--- src/rtl/host_cmd_pkg.sv ---
`default_nettype none
// ============================================================================
// Package  : host_cmd_pkg
// Purpose  : Frame opcodes, command type and controller state encodings.
// Revision : 1.0
// ============================================================================
package host_cmd_pkg;

  // Leading opcode byte of each frame; the remote controller decodes the same values.
  localparam logic [7:0] c_opc_write = 8'hAA;
  localparam logic [7:0] c_opc_read  = 8'hBB;
  localparam logic [7:0] c_opc_alu   = 8'hCC;
  localparam logic [7:0] c_opc_nop   = 8'hDD;

  typedef enum logic [1:0] {
    CMD_T_WRITE = 2'd0,
    CMD_T_READ  = 2'd1,
    CMD_T_ALU   = 2'd2,
    CMD_T_NOP   = 2'd3
  } cmd_type_e;

  typedef enum logic [2:0] {
    ST_IDLE    = 3'd0,
    ST_SEND    = 3'd1,
    ST_WAIT_LO = 3'd2,
    ST_WAIT_HI = 3'd3,
    ST_DONE    = 3'd4
  } ctrl_state_e;

  // Index of the final byte of the outgoing frame for a given command.
  function automatic logic [1:0] last_byte_idx(input cmd_type_e cmd_type);
    logic [1:0] idx;
    case (cmd_type)
      CMD_T_WRITE: idx = 2'd2;
      CMD_T_READ:  idx = 2'd1;
      CMD_T_ALU:   idx = 2'd3;
      default:     idx = 2'd1;
    endcase
    return idx;
  endfunction

endpackage : host_cmd_pkg
`default_nettype wire

--- src/rtl/host_cmd_ctrl_if.sv ---
`default_nettype none
// ============================================================================
// Interface : host_cmd_ctrl_if
// Purpose   : Command request, TX byte stream, RX byte strobe and response.
// Revision  : 1.0
// ============================================================================
interface host_cmd_ctrl_if #(
  parameter int FRAME_WIDTH    = 8,
  parameter int RF_ADDR_WIDTH  = 4,
  parameter int ALU_FUNC_WIDTH = 4,
  parameter int ALU_DATA_WIDTH = 16
) ();
  import host_cmd_pkg::*;

  logic                      CMD_VLD;
  logic                      CMD_RDY;
  cmd_type_e                 CMD_TYPE;
  logic [RF_ADDR_WIDTH-1:0]  CMD_ADDR;
  logic [FRAME_WIDTH-1:0]    CMD_DATA;
  logic [FRAME_WIDTH-1:0]    CMD_OP_A;
  logic [FRAME_WIDTH-1:0]    CMD_OP_B;
  logic [ALU_FUNC_WIDTH-1:0] CMD_FUNC;

  logic [FRAME_WIDTH-1:0]    TX_P_DATA;
  logic                      TX_VLD;
  logic                      TX_RDY;

  logic [FRAME_WIDTH-1:0]    RX_P_DATA;
  logic                      RX_P_VLD;

  logic [ALU_DATA_WIDTH-1:0] RSP_DATA;
  logic                      RSP_VLD;
  logic                      RSP_ERR;
  logic                      BUSY;

  // Environment side: issues commands, owns the UART link handshakes.
  modport master (
    output CMD_VLD, CMD_TYPE, CMD_ADDR, CMD_DATA, CMD_OP_A, CMD_OP_B, CMD_FUNC,
    output TX_RDY, RX_P_DATA, RX_P_VLD,
    input  CMD_RDY, TX_P_DATA, TX_VLD, RSP_DATA, RSP_VLD, RSP_ERR, BUSY
  );

  // Controller side.
  modport slave (
    input  CMD_VLD, CMD_TYPE, CMD_ADDR, CMD_DATA, CMD_OP_A, CMD_OP_B, CMD_FUNC,
    input  TX_RDY, RX_P_DATA, RX_P_VLD,
    output CMD_RDY, TX_P_DATA, TX_VLD, RSP_DATA, RSP_VLD, RSP_ERR, BUSY
  );

endinterface : host_cmd_ctrl_if
`default_nettype wire

--- src/rtl/rsp_timeout_cnt.sv ---
`default_nettype none
// ============================================================================
// Module   : rsp_timeout_cnt
// Purpose  : Idle-cycle counter that flags when the terminal count is reached.
// Revision : 1.0
// ============================================================================
module rsp_timeout_cnt #(
  parameter int WIDTH = 12
) (
  input  wire             clk,
  input  wire             rst,
  input  wire             i_clear,
  input  wire             i_enable,
  input  wire [WIDTH-1:0] i_terminal,
  output logic            o_expired
);

  logic [WIDTH-1:0] cnt_q;
  logic [WIDTH-1:0] cnt_d;

  // Saturates at the terminal value so the flag stays up until cleared.
  always_comb begin
    o_expired = i_enable && (cnt_q == i_terminal);
    cnt_d     = cnt_q;
    if (i_clear) begin
      cnt_d = '0;
    end else if (i_enable && !o_expired) begin
      cnt_d = cnt_q + 1'b1;
    end
  end

  always_ff @(posedge clk) begin
    if (rst) begin
      cnt_q <= '0;
    end else begin
      cnt_q <= cnt_d;
    end
  end

endmodule : rsp_timeout_cnt
`default_nettype wire

--- src/rtl/host_cmd_ctrl.sv ---
`default_nettype none
// ============================================================================
// Module   : host_cmd_ctrl
// Purpose  : Serialises host commands into UART frames and collects replies.
// Revision : 1.0
// ============================================================================
module host_cmd_ctrl
  import host_cmd_pkg::*;
#(
  parameter int FRAME_WIDTH    = 8,
  parameter int RF_ADDR_WIDTH  = 4,
  parameter int ALU_FUNC_WIDTH = 4,
  parameter int ALU_DATA_WIDTH = 16,
  parameter int TIMEOUT_CYCLES = 4096
) (
  input wire             CLK,
  input wire             RST,
  host_cmd_ctrl_if.slave bus
);

  localparam int c_cnt_width = (TIMEOUT_CYCLES > 1) ? $clog2(TIMEOUT_CYCLES) : 1;
  localparam logic [c_cnt_width-1:0] c_terminal = c_cnt_width'(TIMEOUT_CYCLES - 1);

  ctrl_state_e               state_q, state_d;
  logic [1:0]                idx_q, idx_d;
  cmd_type_e                 type_q, type_d;
  logic [RF_ADDR_WIDTH-1:0]  addr_q, addr_d;
  logic [FRAME_WIDTH-1:0]    data_q, data_d;
  logic [FRAME_WIDTH-1:0]    op_a_q, op_a_d;
  logic [FRAME_WIDTH-1:0]    op_b_q, op_b_d;
  logic [ALU_FUNC_WIDTH-1:0] func_q, func_d;
  logic [ALU_DATA_WIDTH-1:0] rsp_data_q, rsp_data_d;
  logic                      rsp_err_q, rsp_err_d;

  logic [FRAME_WIDTH-1:0]    w_tx_byte;
  logic                      w_in_wait;
  logic                      w_tmo_clear;
  logic                      w_expired;

  // ------------------------------------------------------------------------
  // Response timeout: runs only while waiting, restarts on every RX byte.
  // ------------------------------------------------------------------------
  assign w_in_wait   = (state_q == ST_WAIT_LO) || (state_q == ST_WAIT_HI);
  assign w_tmo_clear = !w_in_wait || bus.RX_P_VLD;

  rsp_timeout_cnt #(
    .WIDTH (c_cnt_width)
  ) u_rsp_timeout_cnt (
    .clk        (CLK),
    .rst        (RST),
    .i_clear    (w_tmo_clear),
    .i_enable   (w_in_wait),
    .i_terminal (c_terminal),
    .o_expired  (w_expired)
  );

  // ------------------------------------------------------------------------
  // Outgoing byte selection from the captured command fields.
  // ------------------------------------------------------------------------
  always_comb begin
    w_tx_byte = '0;
    case (type_q)
      CMD_T_WRITE: begin
        case (idx_q)
          2'd0:    w_tx_byte = FRAME_WIDTH'(c_opc_write);
          2'd1:    w_tx_byte = FRAME_WIDTH'(addr_q);
          default: w_tx_byte = data_q;
        endcase
      end
      CMD_T_READ: begin
        case (idx_q)
          2'd0:    w_tx_byte = FRAME_WIDTH'(c_opc_read);
          default: w_tx_byte = FRAME_WIDTH'(addr_q);
        endcase
      end
      CMD_T_ALU: begin
        case (idx_q)
          2'd0:    w_tx_byte = FRAME_WIDTH'(c_opc_alu);
          2'd1:    w_tx_byte = op_a_q;
          2'd2:    w_tx_byte = op_b_q;
          default: w_tx_byte = FRAME_WIDTH'(func_q);
        endcase
      end
      default: begin
        case (idx_q)
          2'd0:    w_tx_byte = FRAME_WIDTH'(c_opc_nop);
          default: w_tx_byte = FRAME_WIDTH'(func_q);
        endcase
      end
    endcase
  end

  // ------------------------------------------------------------------------
  // Next-state and response capture.
  // ------------------------------------------------------------------------
  always_comb begin
    state_d    = state_q;
    idx_d      = idx_q;
    type_d     = type_q;
    addr_d     = addr_q;
    data_d     = data_q;
    op_a_d     = op_a_q;
    op_b_d     = op_b_q;
    func_d     = func_q;
    rsp_data_d = rsp_data_q;
    rsp_err_d  = rsp_err_q;

    case (state_q)
      ST_IDLE: begin
        if (bus.CMD_VLD) begin
          type_d     = bus.CMD_TYPE;
          addr_d     = bus.CMD_ADDR;
          data_d     = bus.CMD_DATA;
          op_a_d     = bus.CMD_OP_A;
          op_b_d     = bus.CMD_OP_B;
          func_d     = bus.CMD_FUNC;
          rsp_data_d = '0;
          rsp_err_d  = 1'b0;
          idx_d      = 2'd0;
          state_d    = ST_SEND;
        end
      end

      ST_SEND: begin
        if (bus.TX_RDY) begin
          if (idx_q == last_byte_idx(type_q)) begin
            state_d = (type_q == CMD_T_WRITE) ? ST_DONE : ST_WAIT_LO;
          end else begin
            idx_d = idx_q + 2'd1;
          end
        end
      end

      // A byte arriving on the expiry cycle still counts as a valid reply.
      ST_WAIT_LO: begin
        if (bus.RX_P_VLD) begin
          rsp_data_d[FRAME_WIDTH-1:0] = bus.RX_P_DATA;
          state_d = (type_q == CMD_T_READ) ? ST_DONE : ST_WAIT_HI;
        end else if (w_expired) begin
          rsp_err_d = 1'b1;
          state_d   = ST_DONE;
        end
      end

      ST_WAIT_HI: begin
        if (bus.RX_P_VLD) begin
          rsp_data_d[2*FRAME_WIDTH-1:FRAME_WIDTH] = bus.RX_P_DATA;
          state_d = ST_DONE;
        end else if (w_expired) begin
          rsp_err_d = 1'b1;
          state_d   = ST_DONE;
        end
      end

      ST_DONE: begin
        state_d = ST_IDLE;
      end

      default: begin
        state_d = ST_IDLE;
      end
    endcase
  end

  always_ff @(posedge CLK) begin
    if (RST) begin
      state_q    <= ST_IDLE;
      idx_q      <= 2'd0;
      type_q     <= CMD_T_WRITE;
      addr_q     <= '0;
      data_q     <= '0;
      op_a_q     <= '0;
      op_b_q     <= '0;
      func_q     <= '0;
      rsp_data_q <= '0;
      rsp_err_q  <= 1'b0;
    end else begin
      state_q    <= state_d;
      idx_q      <= idx_d;
      type_q     <= type_d;
      addr_q     <= addr_d;
      data_q     <= data_d;
      op_a_q     <= op_a_d;
      op_b_q     <= op_b_d;
      func_q     <= func_d;
      rsp_data_q <= rsp_data_d;
      rsp_err_q  <= rsp_err_d;
    end
  end

  // ------------------------------------------------------------------------
  // Outputs decoded from the registered state.
  // ------------------------------------------------------------------------
  assign bus.CMD_RDY   = (state_q == ST_IDLE);
  assign bus.BUSY      = (state_q != ST_IDLE);
  assign bus.TX_VLD    = (state_q == ST_SEND);
  assign bus.TX_P_DATA = (state_q == ST_SEND) ? w_tx_byte : '0;
  assign bus.RSP_VLD   = (state_q == ST_DONE);
  assign bus.RSP_DATA  = rsp_data_q;
  assign bus.RSP_ERR   = rsp_err_q;

endmodule : host_cmd_ctrl
`default_nettype wire

--- src/flat_wrapper.sv ---
// flat-port wrapper written by rule: the top's interface ports become plain ports
module host_cmd_ctrl_flat import host_cmd_pkg::*;
#(
  parameter int FRAME_WIDTH    = 8,
  parameter int RF_ADDR_WIDTH  = 4,
  parameter int ALU_FUNC_WIDTH = 4,
  parameter int ALU_DATA_WIDTH = 16,
  parameter int TIMEOUT_CYCLES = 4096
)
  (CLK, RST, bus_CMD_VLD, bus_CMD_TYPE, bus_CMD_ADDR, bus_CMD_DATA, bus_CMD_OP_A, bus_CMD_OP_B, bus_CMD_FUNC, bus_TX_RDY, bus_RX_P_DATA, bus_RX_P_VLD, bus_CMD_RDY, bus_TX_P_DATA, bus_TX_VLD, bus_RSP_DATA, bus_RSP_VLD, bus_RSP_ERR, bus_BUSY);
  host_cmd_ctrl_if #(.FRAME_WIDTH(FRAME_WIDTH), .RF_ADDR_WIDTH(RF_ADDR_WIDTH), .ALU_FUNC_WIDTH(ALU_FUNC_WIDTH), .ALU_DATA_WIDTH(ALU_DATA_WIDTH)) bus_i ();
  input wire CLK;
  input wire RST;
  input wire logic [$bits(bus_i.CMD_VLD)-1:0] bus_CMD_VLD;
  input wire logic [$bits(bus_i.CMD_TYPE)-1:0] bus_CMD_TYPE;
  input wire logic [$bits(bus_i.CMD_ADDR)-1:0] bus_CMD_ADDR;
  input wire logic [$bits(bus_i.CMD_DATA)-1:0] bus_CMD_DATA;
  input wire logic [$bits(bus_i.CMD_OP_A)-1:0] bus_CMD_OP_A;
  input wire logic [$bits(bus_i.CMD_OP_B)-1:0] bus_CMD_OP_B;
  input wire logic [$bits(bus_i.CMD_FUNC)-1:0] bus_CMD_FUNC;
  input wire logic [$bits(bus_i.TX_RDY)-1:0] bus_TX_RDY;
  input wire logic [$bits(bus_i.RX_P_DATA)-1:0] bus_RX_P_DATA;
  input wire logic [$bits(bus_i.RX_P_VLD)-1:0] bus_RX_P_VLD;
  output wire logic [$bits(bus_i.CMD_RDY)-1:0] bus_CMD_RDY;
  output wire logic [$bits(bus_i.TX_P_DATA)-1:0] bus_TX_P_DATA;
  output wire logic [$bits(bus_i.TX_VLD)-1:0] bus_TX_VLD;
  output wire logic [$bits(bus_i.RSP_DATA)-1:0] bus_RSP_DATA;
  output wire logic [$bits(bus_i.RSP_VLD)-1:0] bus_RSP_VLD;
  output wire logic [$bits(bus_i.RSP_ERR)-1:0] bus_RSP_ERR;
  output wire logic [$bits(bus_i.BUSY)-1:0] bus_BUSY;
  assign bus_i.CMD_VLD = bus_CMD_VLD;
  assign bus_i.CMD_TYPE = bus_CMD_TYPE;
  assign bus_i.CMD_ADDR = bus_CMD_ADDR;
  assign bus_i.CMD_DATA = bus_CMD_DATA;
  assign bus_i.CMD_OP_A = bus_CMD_OP_A;
  assign bus_i.CMD_OP_B = bus_CMD_OP_B;
  assign bus_i.CMD_FUNC = bus_CMD_FUNC;
  assign bus_i.TX_RDY = bus_TX_RDY;
  assign bus_i.RX_P_DATA = bus_RX_P_DATA;
  assign bus_i.RX_P_VLD = bus_RX_P_VLD;
  assign bus_CMD_RDY = bus_i.CMD_RDY;
  assign bus_TX_P_DATA = bus_i.TX_P_DATA;
  assign bus_TX_VLD = bus_i.TX_VLD;
  assign bus_RSP_DATA = bus_i.RSP_DATA;
  assign bus_RSP_VLD = bus_i.RSP_VLD;
  assign bus_RSP_ERR = bus_i.RSP_ERR;
  assign bus_BUSY = bus_i.BUSY;
  host_cmd_ctrl #(.FRAME_WIDTH(FRAME_WIDTH), .RF_ADDR_WIDTH(RF_ADDR_WIDTH), .ALU_FUNC_WIDTH(ALU_FUNC_WIDTH), .ALU_DATA_WIDTH(ALU_DATA_WIDTH), .TIMEOUT_CYCLES(TIMEOUT_CYCLES)) u_core (.CLK(CLK), .RST(RST), .bus(bus_i));
endmodule
--- config.mk ---
export PLATFORM = asap7
export DESIGN_NAME = host_cmd_ctrl_flat
export DESIGN_NICKNAME = d
export VERILOG_FILES = /design/src/rtl/host_cmd_pkg.sv /design/src/rtl/host_cmd_ctrl_if.sv /design/src/rtl/rsp_timeout_cnt.sv /design/src/rtl/host_cmd_ctrl.sv /design/src/flat_wrapper.sv
export SDC_FILE = /design/constraint.sdc
export NUM_CORES = 1
export LEC_CHECK = 0
export ABC_AREA = 0
export BUFFER_PORTS_ARGS = -buffer_cell BUFx2_ASAP7_75t_R
export CORE_MARGIN = 1
export CORE_UTILIZATION = 60
export CORNER = BC
export CTS_BUF_LIST = BUFx8_ASAP7_75t_R
export CTS_CLUSTER_DIAMETER = 50
export DETAILED_ROUTE_END_ITERATION = 16
export PLACE_DENSITY = 0.87
export SKIP_CTS_REPAIR_TIMING = 1
export SLEW_MARGIN = 10
export SYNTH_ARGS = -nofsm -noshare
export SYNTH_HDL_FRONTEND = slang
export SYNTH_SLANG_ARGS = --single-unit
--- constraint.sdc ---
# times in ps, capacitances in fF
create_clock -name CLK -period 370 [get_ports CLK]
set_input_delay 55.5 -clock CLK [delete_from_list [all_inputs] [get_ports CLK]]
set_output_delay 55.5 -clock CLK [all_outputs]
set_load 1 [all_outputs]
--- asap7_excerpts/config.mk ---
# From asap7/config.mk (excerpt)
# A value set with ?= is a default, which the design's own settings replace.
export DONT_USE_CELLS          = *x1p*_ASAP7* *xp*_ASAP7*
export DONT_USE_CELLS          += SDF* ICG*
export IO_PLACER_H             ?= M4
export IO_PLACER_V             ?= M5
export PLACE_DENSITY ?= 0.60
export MIN_ROUTING_LAYER       ?= M2
export MIN_CLK_ROUTING_LAYER   ?= M4
export MAX_ROUTING_LAYER       ?= M7
--- asap7_excerpts/tech.lef ---
# From asap7/lef/asap7_tech_1x_201209.lef (excerpt)
LAYER M1
  TYPE ROUTING ;
  DIRECTION VERTICAL ;
  PITCH 0.036 ;
  WIDTH 0.018 ;
END M1
LAYER M2
  TYPE ROUTING ;
  DIRECTION HORIZONTAL ;
  WIDTH 0.018 ;
  PITCH 0.045 0.036 ;
END M2
LAYER M3
  TYPE ROUTING ;
  DIRECTION VERTICAL ;
  PITCH 0.036 ;
  WIDTH 0.018 ;
END M3
LAYER M4
  TYPE ROUTING ;
  DIRECTION HORIZONTAL ;
  PITCH 0.048 ;
  WIDTH 0.024 ;
END M4
LAYER M5
  TYPE ROUTING ;
  DIRECTION VERTICAL ;
  PITCH 0.048 ;
  WIDTH 0.024 ;
END M5
LAYER M6
  TYPE ROUTING ;
  DIRECTION HORIZONTAL ;
  PITCH 0.064 ;
  WIDTH 0.032 ;
END M6
LAYER M7
  TYPE ROUTING ;
  DIRECTION VERTICAL ;
  PITCH 0.064 ;
  WIDTH 0.032 ;
  TYPE ROUTING ;
  DIRECTION VERTICAL ;
END M7
# From asap7/lef/asap7sc7p5t_28_R_1x_220121a.lef (excerpt)
SITE asap7sc7p5t
  CLASS CORE ;
  SIZE 0.054 BY 0.270 ;
END asap7sc7p5t
--- asap7_excerpts/setRC.tcl ---
# From asap7/setRC.tcl (excerpt)
# kohm/um and fF/um, for estimates until the routed wires are extracted.
set_layer_rc -layer M2 -resistance 4.62311E-02 -capacitance 1.84542E-01
set_layer_rc -layer M3 -resistance 3.63251E-02 -capacitance 1.53955E-01
set_layer_rc -layer M4 -resistance 2.03083E-02 -capacitance 1.89434E-01
set_layer_rc -layer M5 -resistance 1.93005E-02 -capacitance 1.71593E-01
set_layer_rc -layer M6 -resistance 1.18619E-02 -capacitance 1.76146E-01
set_layer_rc -layer M7 -resistance 1.25311E-02 -capacitance 1.47030E-01
set_wire_rc -signal -resistance 3.23151E-02 -capacitance 1.73323E-01
set_wire_rc -clock -resistance 5.13971E-02 -capacitance 1.44549E-01
--- asap7_excerpts/cells.lib ---
/* Excerpt of the cell library that the flow read, with its values unchanged. Cells: for some kinds
   of gate, the type with the most total area after synthesis of the first run. It also covers part
   of the worst setup path after synthesis of the first run. Delay tables are given for some arcs of
   that path. Of an arc's conditions, only those that set its delay on the path are kept. Units and
   nominal conditions, the same in each file, are given once. Everything else is left out. */
/* asap7/lib/NLDM/asap7sc7p5t_AO_RVT_FF_nldm_211120.lib.gz */
library (asap7sc7p5t_AO_RVT_FF_nldm_211120) {
  delay_model : table_lookup;
  capacitive_load_unit (1,ff);
  leakage_power_unit : "1pW";
  time_unit : "1ps";
  voltage_unit : "1V";
  nom_temperature : 0;
  nom_voltage : 0.77;
  operating_conditions (PVT_0P77V_0C) {
    process : 1;
    temperature : 0;
    voltage : 0.77;
  }
  lu_table_template (delay_template_7x7_x1) {
    variable_1 : input_net_transition;
    variable_2 : total_output_net_capacitance;
  }
  cell (AO22x1_ASAP7_75t_R) {
    area : 0.13122;
    leakage_power () {
      value : 71.8776;
    }
    pin (Y) {
      direction : output;
      function : "(A1 * A2) + (B1 * B2)";
    }
    pin (A1) {
      direction : input;
      capacitance : 0.415121;
      rise_capacitance : 0.415121;
      fall_capacitance : 0.414887;
    }
    pin (A2) {
      direction : input;
      capacitance : 0.451093;
      rise_capacitance : 0.445555;
      fall_capacitance : 0.451093;
    }
    pin (B1) {
      direction : input;
      capacitance : 0.439486;
      rise_capacitance : 0.439486;
      fall_capacitance : 0.434294;
    }
    pin (B2) {
      direction : input;
      capacitance : 0.466129;
      rise_capacitance : 0.466129;
      fall_capacitance : 0.465552;
    }
  }
  cell (AOI22x1_ASAP7_75t_R) {
    area : 0.1458;
    pin (Y) {
      direction : output;
      function : "(!A1 * !B1) + (!A1 * !B2) + (!A2 * !B1) + (!A2 * !B2)";
      timing () {
        related_pin : "A2";
        timing_sense : negative_unate;
        timing_type : combinational;
        when : "(A1 * !B1 * B2)";
        cell_fall (delay_template_7x7_x1) {
          index_1 ("5, 10, 20, 40, 80, 160, 320");
          index_2 ("0.72, 1.44, 2.88, 5.76, 11.52, 23.04, 46.08");
          values ( \
            "6.2079, 7.82697, 10.8116, 16.7091, 28.184, 51.1116, 96.9162", \
            "7.56298, 9.22589, 12.2306, 18.136, 29.6861, 52.59, 98.3619", \
            "9.32776, 11.55, 15.1824, 21.2048, 32.5791, 55.5168, 101.374", \
            "11.581, 14.4542, 19.2495, 26.7829, 38.9185, 61.868, 107.712", \
            "14.4422, 18.0995, 24.1732, 34.0681, 49.7837, 74.4335, 120.136", \
            "17.7094, 22.4098, 30.3338, 43.3876, 63.9394, 95.7071, 145.363", \
            "20.8681, 27.0439, 37.5073, 54.2252, 81.6141, 123.453, 187.264" \
          );
        }
      }
    }
    pin (A1) {
      direction : input;
      capacitance : 1.19891;
      rise_capacitance : 1.19891;
      fall_capacitance : 1.18192;
    }
    pin (A2) {
      direction : input;
      capacitance : 1.33496;
      rise_capacitance : 1.33496;
      fall_capacitance : 1.33453;
    }
    pin (B1) {
      direction : input;
      capacitance : 1.10319;
      rise_capacitance : 1.10246;
      fall_capacitance : 1.10319;
    }
    pin (B2) {
      direction : input;
      capacitance : 1.24856;
      rise_capacitance : 1.23395;
      fall_capacitance : 1.24856;
    }
  }
}
/* asap7/lib/NLDM/asap7sc7p5t_OA_RVT_FF_nldm_211120.lib.gz */
library (asap7sc7p5t_OA_RVT_FF_nldm_211120) {
  lu_table_template (delay_template_7x7_x1) {
    variable_1 : input_net_transition;
    variable_2 : total_output_net_capacitance;
  }
  cell (OA211x2_ASAP7_75t_R) {
    area : 0.11664;
    leakage_power () {
      value : 109.87;
    }
    pin (Y) {
      direction : output;
      function : "(A1 * B * C) + (A2 * B * C)";
      timing () {
        related_pin : "B";
        timing_sense : positive_unate;
        timing_type : combinational;
        when : "(A1 * A2 * C)";
        cell_fall (delay_template_7x7_x1) {
          index_1 ("5, 10, 20, 40, 80, 160, 320");
          index_2 ("1.44, 2.88, 5.76, 11.52, 23.04, 46.08, 92.16");
          values ( \
            "25.5709, 28.4498, 33.0229, 40.6906, 54.6497, 81.6411, 135.344", \
            "27.1545, 30.0301, 34.6137, 42.2793, 56.2518, 83.2508, 136.919", \
            "30.2822, 33.1619, 37.7473, 45.4664, 59.4371, 86.4662, 140.152", \
            "37.2423, 40.0897, 44.6696, 52.339, 66.1468, 93.1346, 146.809", \
            "48.6831, 51.7503, 56.5542, 64.3494, 78.3568, 105.297, 158.872", \
            "65.2794, 68.6959, 73.9071, 82.1731, 96.3258, 123.216, 176.919", \
            "90.0987, 93.9446, 99.7867, 108.586, 123.282, 150.49, 204.032" \
          );
        }
      }
    }
    pin (A1) {
      direction : input;
      capacitance : 0.541166;
      rise_capacitance : 0.536639;
      fall_capacitance : 0.541166;
    }
    pin (A2) {
      direction : input;
      capacitance : 0.570419;
      rise_capacitance : 0.570067;
      fall_capacitance : 0.570419;
    }
    pin (B) {
      direction : input;
      capacitance : 0.437017;
      rise_capacitance : 0.437017;
      fall_capacitance : 0.430291;
    }
    pin (C) {
      direction : input;
      capacitance : 0.447261;
      rise_capacitance : 0.447261;
      fall_capacitance : 0.439142;
    }
  }
}
/* asap7/lib/NLDM/asap7sc7p5t_SIMPLE_RVT_FF_nldm_211120.lib.gz */
library (asap7sc7p5t_SIMPLE_RVT_FF_nldm_250407) {
  cell (AND2x2_ASAP7_75t_R) {
    area : 0.08748;
    cell_leakage_power : 91.3895;
    leakage_power () {
      value : 91.3895;
    }
    pin (Y) {
      direction : output;
      function : "(A * B)";
    }
    pin (A) {
      direction : input;
      capacitance : 0.565527;
      rise_capacitance : 0.565527;
      fall_capacitance : 0.554236;
    }
    pin (B) {
      direction : input;
      capacitance : 0.577011;
      rise_capacitance : 0.576139;
      fall_capacitance : 0.577011;
    }
  }
  cell (NAND2x1_ASAP7_75t_R) {
    area : 0.08748;
    cell_leakage_power : 73.0228;
    leakage_power () {
      value : 73.0228;
    }
    pin (Y) {
      direction : output;
      function : "(!A) + (!B)";
    }
    pin (A) {
      direction : input;
      capacitance : 1.07898;
      rise_capacitance : 1.07898;
      fall_capacitance : 1.04531;
    }
    pin (B) {
      direction : input;
      capacitance : 1.08055;
      rise_capacitance : 1.07894;
      fall_capacitance : 1.08055;
    }
  }
}
/* asap7/lib/NLDM/asap7sc7p5t_SEQ_RVT_FF_nldm_220123.lib */
library (asap7sc7p5t_SEQ_RVT_FF_nldm_220123) {
  cell (DFFHQNx1_ASAP7_75t_R) {
    area : 0.2916;
    leakage_power () {
      value : 150.698;
    }
    pin (QN) {
      direction : output;
      function : "IQN";
    }
    pin (CLK) {
      direction : input;
      capacitance : 0.52201;
      rise_capacitance : 0.517449;
      fall_capacitance : 0.52201;
    }
    pin (D) {
      direction : input;
      capacitance : 0.62135;
      rise_capacitance : 0.62135;
      fall_capacitance : 0.619256;
    }
    ff (IQN,IQNN) {
      clocked_on : "CLK";
      next_state : "!D";
    }
  }
}
The excerpt's cells in the synthesized netlist of the first run --
Instances and area:
- DFFHQNx1 | number 68, total area 19.829 µm²
- OA211x2 | number 41, total area 4.782 µm²
- AND2x2 | number 30, total area 2.624 µm²
- NAND2x1 | number 28, total area 2.449 µm²
- AO22x1 | number 17, total area 2.231 µm²
- AOI22x1 | number 1, total area 0.146 µm²
- other types (27) | number 200, total area 17.583 µm²
- all cells | number 385, total area 49.645 µm²

Cell delays on the worst setup path before layout of the first run --
OpenSTA, ideal clock, no wires.
Launch: kind flip-flop to output port, clock arrival at the launching flip-flop 0.0 ps
Arc by arc:
- DFFHQNx1 | pins CLK -> QN, transitions rise -> fall, slew at the input 0.0 ps, output load 0.58 fF, arc delay 30.0 ps
- BUFx2 | pins A -> Y, transitions fall -> fall, slew at the input 12.0 ps, output load 7.30 fF, arc delay 23.5 ps
- INVx1 | pins A -> Y, transitions fall -> rise, slew at the input 21.0 ps, output load 5.31 fF, arc delay 22.8 ps
- AO21x1 | pins A2 -> Y, transitions rise -> rise, slew at the input 34.8 ps, output load 2.47 fF, arc delay 23.2 ps
- AOI22x1 | pins A2 -> Y, transitions rise -> fall, slew at the input 18.2 ps, output load 0.43 fF, arc delay 8.2 ps
- OA211x2 | pins B -> Y, transitions fall -> fall, slew at the input 13.8 ps, output load 0.62 fF, arc delay 26.7 ps
- OA21x2 | pins A1 -> Y, transitions fall -> fall, slew at the input 9.2 ps, output load 1.00 fF, arc delay 17.1 ps
At the end point: arrival 151.5 ps, required time 314.5 ps, path slack 163.0 ps

==> impl_metrics.tcl, run 1 <==
set metrics [dict create \
    fin_crit_sh_pct 83.5 \
    io_pins 76 \
    p_per_area_nw_per_um2 16100 \
    gr-total-overflow 0 \
    synthToLayoutAreaGrowth_pct 16.6 \
    syn_area_sq_um 49.6 \
    wl_per_cell_um 1.80 \
    synth_seq_cells 68 \
    synth_top_area_share_pct 39.9 \
    fillCellCount 442 \
    root_buffer "BUFx8" \
    r2r-start "u_core.state_q[0]$_SDFFE_PP0P_" \
    dp_hpwl_um 697 \
    grt_pass1_vias 3459 \
    die_x_um 11.1 \
    n_antenna_cell 0 \
    io_buffers 75 \
    vdd_drop_max_uv 4510 \
    hold_violations 0 \
    dp_cells 508 \
    ys_warn_count 1 \
    cp_max_fo 14 \
    synth_area_leaders "DFFHQNx1, OA211x2, AND2x2" \
    ff2ff_path_depth 5 \
    drt-initial-drc-count 186 \
    endpoint_kind "primary output" \
    grt_max_degree 36 \
    hold_path.class "input pin to flop" \
    max_stage_delay_ps 65 \
    post-route-util_pct 72.0 \
    async_flop_share_pct 0 \
    syn-num-nets 432 \
    critical_path.cell_chain "INVx1 -> AO21x1 -> AOI22x1 -> OA211x2 -> OA21x2 -> BUFx2" \
    cp.required_ps 315 \
    yosysTopAreaCell "DFFHQNx1" \
    holdPathEnd "u_core.bus.RSP_ERR$_SDFFE_PP0P_" \
    gr-usage-all-layers_pct 9.53 \
    place_congestion 0.536 \
    min_path_cells 2 \
    cp_slowest_cell "DFFHQNx1" \
    route.detailed.drc 0 \
    clock_latency_ps 41 \
    ant_nets 0 \
    period_minus_slack_ps 309 \
    r2r-end "u_core.op_b_q[5]$_SDFFE_PP0P_" \
    cts.clk_slew.worst_paths_ps 12 \
    maxSlewViolCount 0 \
    start_kind "flop" \
    cts_tree "done" \
    postSynthAreaPerCell_sq_um 0.129 \
    maxCapViolations 0 \
    layout-drive-gt1-share_pct 45.9 \
    clock-sinks 68 \
    fmax_mhz 3240 \
    r2r_slack_ps 126 \
    clock_skew_ps 2.86 \
    finalSetupViolCount 0 \
    crit_type "flop to primary output" \
    fp-row-count 33 \
    hold_start "RST" \
    netlist_top_cells_count "DFFHQNx1, INVx1, OA211x2" \
    core-area_sq_um 80.4 \
    htreeDepth 3 \
    worst_pin_slew_ps 161 \
    num_vias 3648 \
    ys_seq_area_share_pct 39.9 \
    nets 500 \
    status "finished clean" \
    die_area_sq_um 123 \
    setup_tns_ps 0 \
    cts_max_path_buffers 2 \
    grt_first_pass_wirelength_um 1540 \
    finalNonFillerCells 524 \
    postRouteWirelength_um 945 \
    cp.arrival_ps 253 \
    p_leak_nw 36.4 \
    cts_made_buffers 9 \
    netlist_instances 385 \
    dieHeight_um 11.1 \
    synth_most_common_cell "DFFHQNx1" \
    drt_pre_antenna_iters 4 \
    initial_core_util_pct 61.8 \
    synth_cell_type_count 33 \
    synth_ff_type "DFFHQNx1" \
    viasPerCell 6.96 \
    rsz0062_at_grt "no" \
    slew_headroom_pct 49.7 \
]
## through the flow
step	power (mW)	cell area (sq um)	setup slack [ps]	hold WS [ps]
finish	0.932	57.9	61.1	26.5
global route	0.959	57.9	54.7	26.8
CTS	0.932	57.9	64.8	26.2
detailed placement	0.707	55.8	108	41.4
global placement	0.705	55.8	109	40.4
floorplan	0.657	49.6	163	38.8
## cells by family (layout without fill, tap and decap cells)
family,count (synthesis),count (layout),share of synthesized area [%]
XOR/XNOR,6,6,1.94
buffers and inverters,70,143,7.61
AO/OA/AOI/OAI,112,112,26.5
flip-flops,68,68,39.9
AND/OR/NAND/NOR,129,129,24.0
## per-layer routing
metal | track usage (%) | vias to the layer above | wire length (um)
M7 | 0 | - | 0
M6 | 0 | 0 | 0
M5 | 3.72 | 0 | 44
M4 | 3.15 | 55 | 93
M3 | 18.1 | 236 | 440
M2 | 21.7 | 1878 | 367
M1 | - | 1479 | -
## sequential cells by signal, summed over array words and instances, names as in the netlist
register                        cells
u_core.state_q                      3
u_core.op_b_q                       8
u_core.bus.RSP_ERR                  1
u_core.idx_q                        2
u_core.data_q                       8
u_core.u_rsp_timeout_cnt.cnt_q     12
u_core.op_a_q                       8
u_core.type_q                       2
u_core.addr_q                       4
u_core.func_q                       4
u_core.bus.RSP_DATA                16
## critical path, delay by kind of cell, from the launching register on
kind | cells | cell delay (ps)
AOI/OAI and AO/OA | 4 | 81
buffers and inverters | 2 | 66
DFF | 1 | 65
## final cells by class
cell class / count / area [sq um] / area share (%)
clock buffer: 10 / 1.75 / 3.02
clock inverter: 6 / 0.365 / 0.630
inverter: 47 / 2.07 / 3.58
multi-input combinational: 247 / 26.0 / 45.0
sequential: 68 / 19.8 / 34.3
tap: 66 / 1.92 / 3.32
timing repair buffer: 80 / 5.90 / 10.2
## power by group
part           switching (mW)  internal [mW]  total (mW)
Sequential             0.0418          0.352       0.394
Clock                   0.103          0.127       0.231
Combinational           0.149          0.158       0.307
## how the worst max path moves through the flow
stage,from,endpoint,slack (ps),cells past startpoint
floorplan,u_core.idx_q[0]$_SDFFE_PP0P_,bus_TX_P_DATA[1],163,6
global placement,u_core.idx_q[1]$_SDFFE_PP0P_,bus_TX_P_DATA[1],109,6
detailed placement,u_core.idx_q[1]$_SDFFE_PP0P_,bus_TX_P_DATA[1],108,6
CTS,u_core.idx_q[1]$_SDFFE_PP0P_,bus_TX_P_DATA[1],65,6
global route,u_core.idx_q[1]$_SDFFE_PP0P_,bus_TX_P_DATA[1],55,6
finish,u_core.idx_q[1]$_SDFFE_PP0P_,bus_TX_P_DATA[1],61,6
## layout by cell type (no fill, tap or decap), drive strengths merged, types with 7 or more instances in the layout
| cell | instances |
|---|---|
| OAI21 | 7 |
| OA21 | 11 |
| OR2 | 21 |
| BUF | 90 |
| INV | 53 |
| AND3 | 12 |
| NOR2 | 10 |
| NAND2 | 28 |
| OA211 | 41 |
| AO21 | 14 |
| AND2 | 31 |
| DFFHQN | 68 |
| OR3 | 10 |
| AO22 | 17 |
No activity file was read; power rests on OpenSTA's default activity.
==> run 2: changes to the inputs <==
--- a/config.mk
+++ b/config.mk
@@ -5,15 +5,15 @@
 export SDC_FILE = /design/constraint.sdc
 export NUM_CORES = 1
 export LEC_CHECK = 0
-export ABC_AREA = 0
+export ABC_AREA = 1
 export BUFFER_PORTS_ARGS = -buffer_cell BUFx2_ASAP7_75t_R
 export CORE_MARGIN = 1
-export CORE_UTILIZATION = 60
+export CORE_UTILIZATION = 52
 export CORNER = BC
 export CTS_BUF_LIST = BUFx8_ASAP7_75t_R
 export CTS_CLUSTER_DIAMETER = 50
 export DETAILED_ROUTE_END_ITERATION = 16
-export PLACE_DENSITY = 0.87
+export PLACE_DENSITY = 0.79
 export SKIP_CTS_REPAIR_TIMING = 1
 export SLEW_MARGIN = 10
 export SYNTH_ARGS = -nofsm -noshare
==> constraint.sdc (replaced) <==
# times in ps, capacitances in fF
create_clock -name CLK -period 260 [get_ports CLK]
set_input_delay 39 -clock CLK [delete_from_list [all_inputs] [get_ports CLK]]
set_output_delay 39 -clock CLK [all_outputs]
set_load 1 [all_outputs]
==> impl_metrics.tcl, run 2 <==
set metrics [dict create \
    p_leak_nw 36.1 \
    endpoint_kind "primary output" \
    pwr-share-clk_pct 16.8 \
    cp.required_ps 221 \
    synth_cell_type_count 32 \
    grt_first_pass_wirelength_um 1640 \
    synth_xor_area_share_pct 0.591 \
    netlist_top_cells_count "DFFHQNx1, INVx1, NAND2x1" \
    period_minus_slack_ps 242 \
    yosys.area_share.adder_pct 0 \
    place_congestion 0.537 \
    vdd_drop_max_uv 10200 \
    drt_pre_antenna_iters 2 \
    postSynthAreaPerCell_sq_um 0.126 \
    synth_most_common_cell "DFFHQNx1" \
    viasPerCell 6.62 \
    status "finished clean" \
    clock_skew_ps 2.14 \
    gr-total-overflow 0 \
    synthToLayoutAreaGrowth_pct 15.1 \
    io_buffers 75 \
    p_per_area_nw_per_um2 32200 \
    synth_comb_area_leader "compound AO/OA/AOI/OAI gates" \
    ant_nets 0 \
    netlist_instances 431 \
    gr-usage-all-layers_pct 8.47 \
    grt_pass1_vias 3670 \
    maxCapViolations 0 \
    setup_tns_ps 0 \
    cp.arrival_ps 203 \
    hold_start "bus_RX_P_DATA[6]" \
    die_area_sq_um 149 \
    comb_power_share_pct 47.0 \
    layout_common_cells "BUFx2, DFFHQNx1, INVx1" \
    start_kind "flop" \
    fmax_mhz 4130 \
    layout-drive-gt1-share_pct 35.7 \
    nets 547 \
    swShare_pct 38.8 \
    postRouteWirelength_um 998 \
    die_x_um 12.2 \
    hold_violations 0 \
    slew_headroom_pct 67.0 \
    initial_core_util_pct 53.5 \
    route.detailed.drc 0 \
    dp_cells 563 \
    htreeDepth 3 \
    cp-startpoint "u_core.type_q[1]$_SDFFE_PP0P_" \
    cts_max_path_buffers 2 \
    yosysTopAreaCell "DFFHQNx1" \
    fp-row-count 37 \
    finalSetupViolCount 0 \
    rsz0062_at_grt "no" \
    ys_seq_area_share_pct 36.5 \
    root_buffer "BUFx8" \
    fin_crit_sh_pct 93.1 \
    syn_area_sq_um 54.3 \
    grt_max_degree 51 \
    synth_ff_type "DFFHQNx1" \
    cts.clk_slew.worst_paths_ps 12 \
    cts_made_buffers 9 \
    ys_warn_count 1 \
    internal-power_mw 1.23 \
    cp_max_fo 11 \
    synth_top_area_share_pct 36.5 \
    hold_path.class "input pin to flop" \
    cts_tree "done" \
    core-area_sq_um 101 \
    drt-initial-drc-count 54 \
    dieHeight_um 12.2 \
    synth_area_leaders "DFFHQNx1, NAND2x1, AOI21x1" \
    maxSlewViolCount 0 \
    wl_per_cell_um 1.73 \
    synthSimpleGateAreaFrac_pct 21.7 \
    worst_pin_slew_ps 106 \
    crit_type "flop to primary output" \
    r2r-start "u_core.state_q[1]$_SDFFE_PP0P_" \
    async_flop_share_pct 0 \
    synth_compound_area_share_pct 31.8 \
    p_sw_mw 0.779 \
    syn-num-nets 478 \
    finalNonFillerCells 578 \
    final_common_cell "BUFx2" \
    largest_reg_flops 16 \
    dp_hpwl_um 766 \
    synth_seq_cells 68 \
    n_antenna_cell 0 \
    clock-sinks 68 \
    seqPwrFrac_pct 36.2 \
    clock_latency_ps 40 \
    num_vias 3829 \
    io_pins 76 \
]
run 2: cell count changes after synthesis, moves of 12 or more:
| cell | delta |
|---|---|
| OR2x2 | -20 |
| OA211x2 | -18 |
| AND2x2 | -23 |
| AOI21x1 | +30 |
| NAND2x1 | +21 |
| OA21x2 | +28 |
| AO22x1 | -12 |
| NOR2x1 | +33 |
run 2: cell families after synthesis:
| kind of cell | after synthesis |
|---|---|
| AOI/OAI and AO/OA | 150 |
| xor gates and xnor gates | 2 |
| buffers and inverters | 85 |
| DFF | 68 |
| and+or+nand+nor | 126 |
run 2: per-stage QoR:
step / hold slack [ps] / setup WS, ps / area (sq um) / total power, mW / util, %
detailed placement: 36.5 / 26.7 / 60.3 / 1.68 / 59.5
global placement: 36.2 / 33.2 / 60.3 / 1.67 / 59.5
CTS: 15.4 / 5.93 / 62.5 / 2.02 / 61.6
finish: 15.8 / 18.0 / 62.5 / 2.01 / 61.6
floorplan: 35.2 / 63.9 / 54.3 / 1.56 / -
global route: 15.5 / 10.5 / 62.5 / 2.08 / 61.6
run 2: area by class of cell:
type | instances | area [sq um]
sequential | 68 | 19.8
clock inverter | 4 | 0.204
inverter | 60 | 2.78
tap | 74 | 2.16
fill | 534 | 38.9
multi-input combinational | 278 | 29.3
timing repair buffer | 83 | 6.23
clock buffer | 11 | 1.92
run 2: worst max-delay path, cell delays in order (launching register included):
cell	delay, ps
DFFHQNx2	62
INVx1	28
NOR2x1	15
AOI22x1	12
AND3x1	20
AOI21x1	8
BUFx2	15
run 2: worst paths after layout:
| path | to | slack (ps) | depth (start not counted) |
|---|---|---|---|
| worst max-delay path | bus_TX_P_DATA[0] | 18 | 6 |
| worst min-delay path | u_core.bus.RSP_DATA[14]$_SDFFE_PP0P_ | 16 | 3 |
| worst max register to register | u_core.bus.RSP_DATA[8]$_SDFFE_PP0P_ | 25 | 6 |
| worst min register to register | u_core.bus.RSP_ERR$_SDFFE_PP0P_ | 37 | 1 |
run 2: power groups by stage:
stage | registers, mW | logic, mW | clock network [mW]
after floorplan | 0.722 | 0.838 | 0
after global placement | 0.738 | 0.935 | 0
after detailed placement | 0.739 | 0.945 | 0
after CTS | 0.727 | 0.947 | 0.341
after global routing | 0.735 | 0.992 | 0.355
final | 0.727 | 0.945 | 0.337
run 2: metal layers:
metal	vias up	wire (um)	GRT usage (%)
M7	-	0	0
M6	0	0	0
M5	0	34	2.87
M4	40	91	3.13
M3	206	465	15.9
M2	2019	406	19.7
M1	1564	-	-
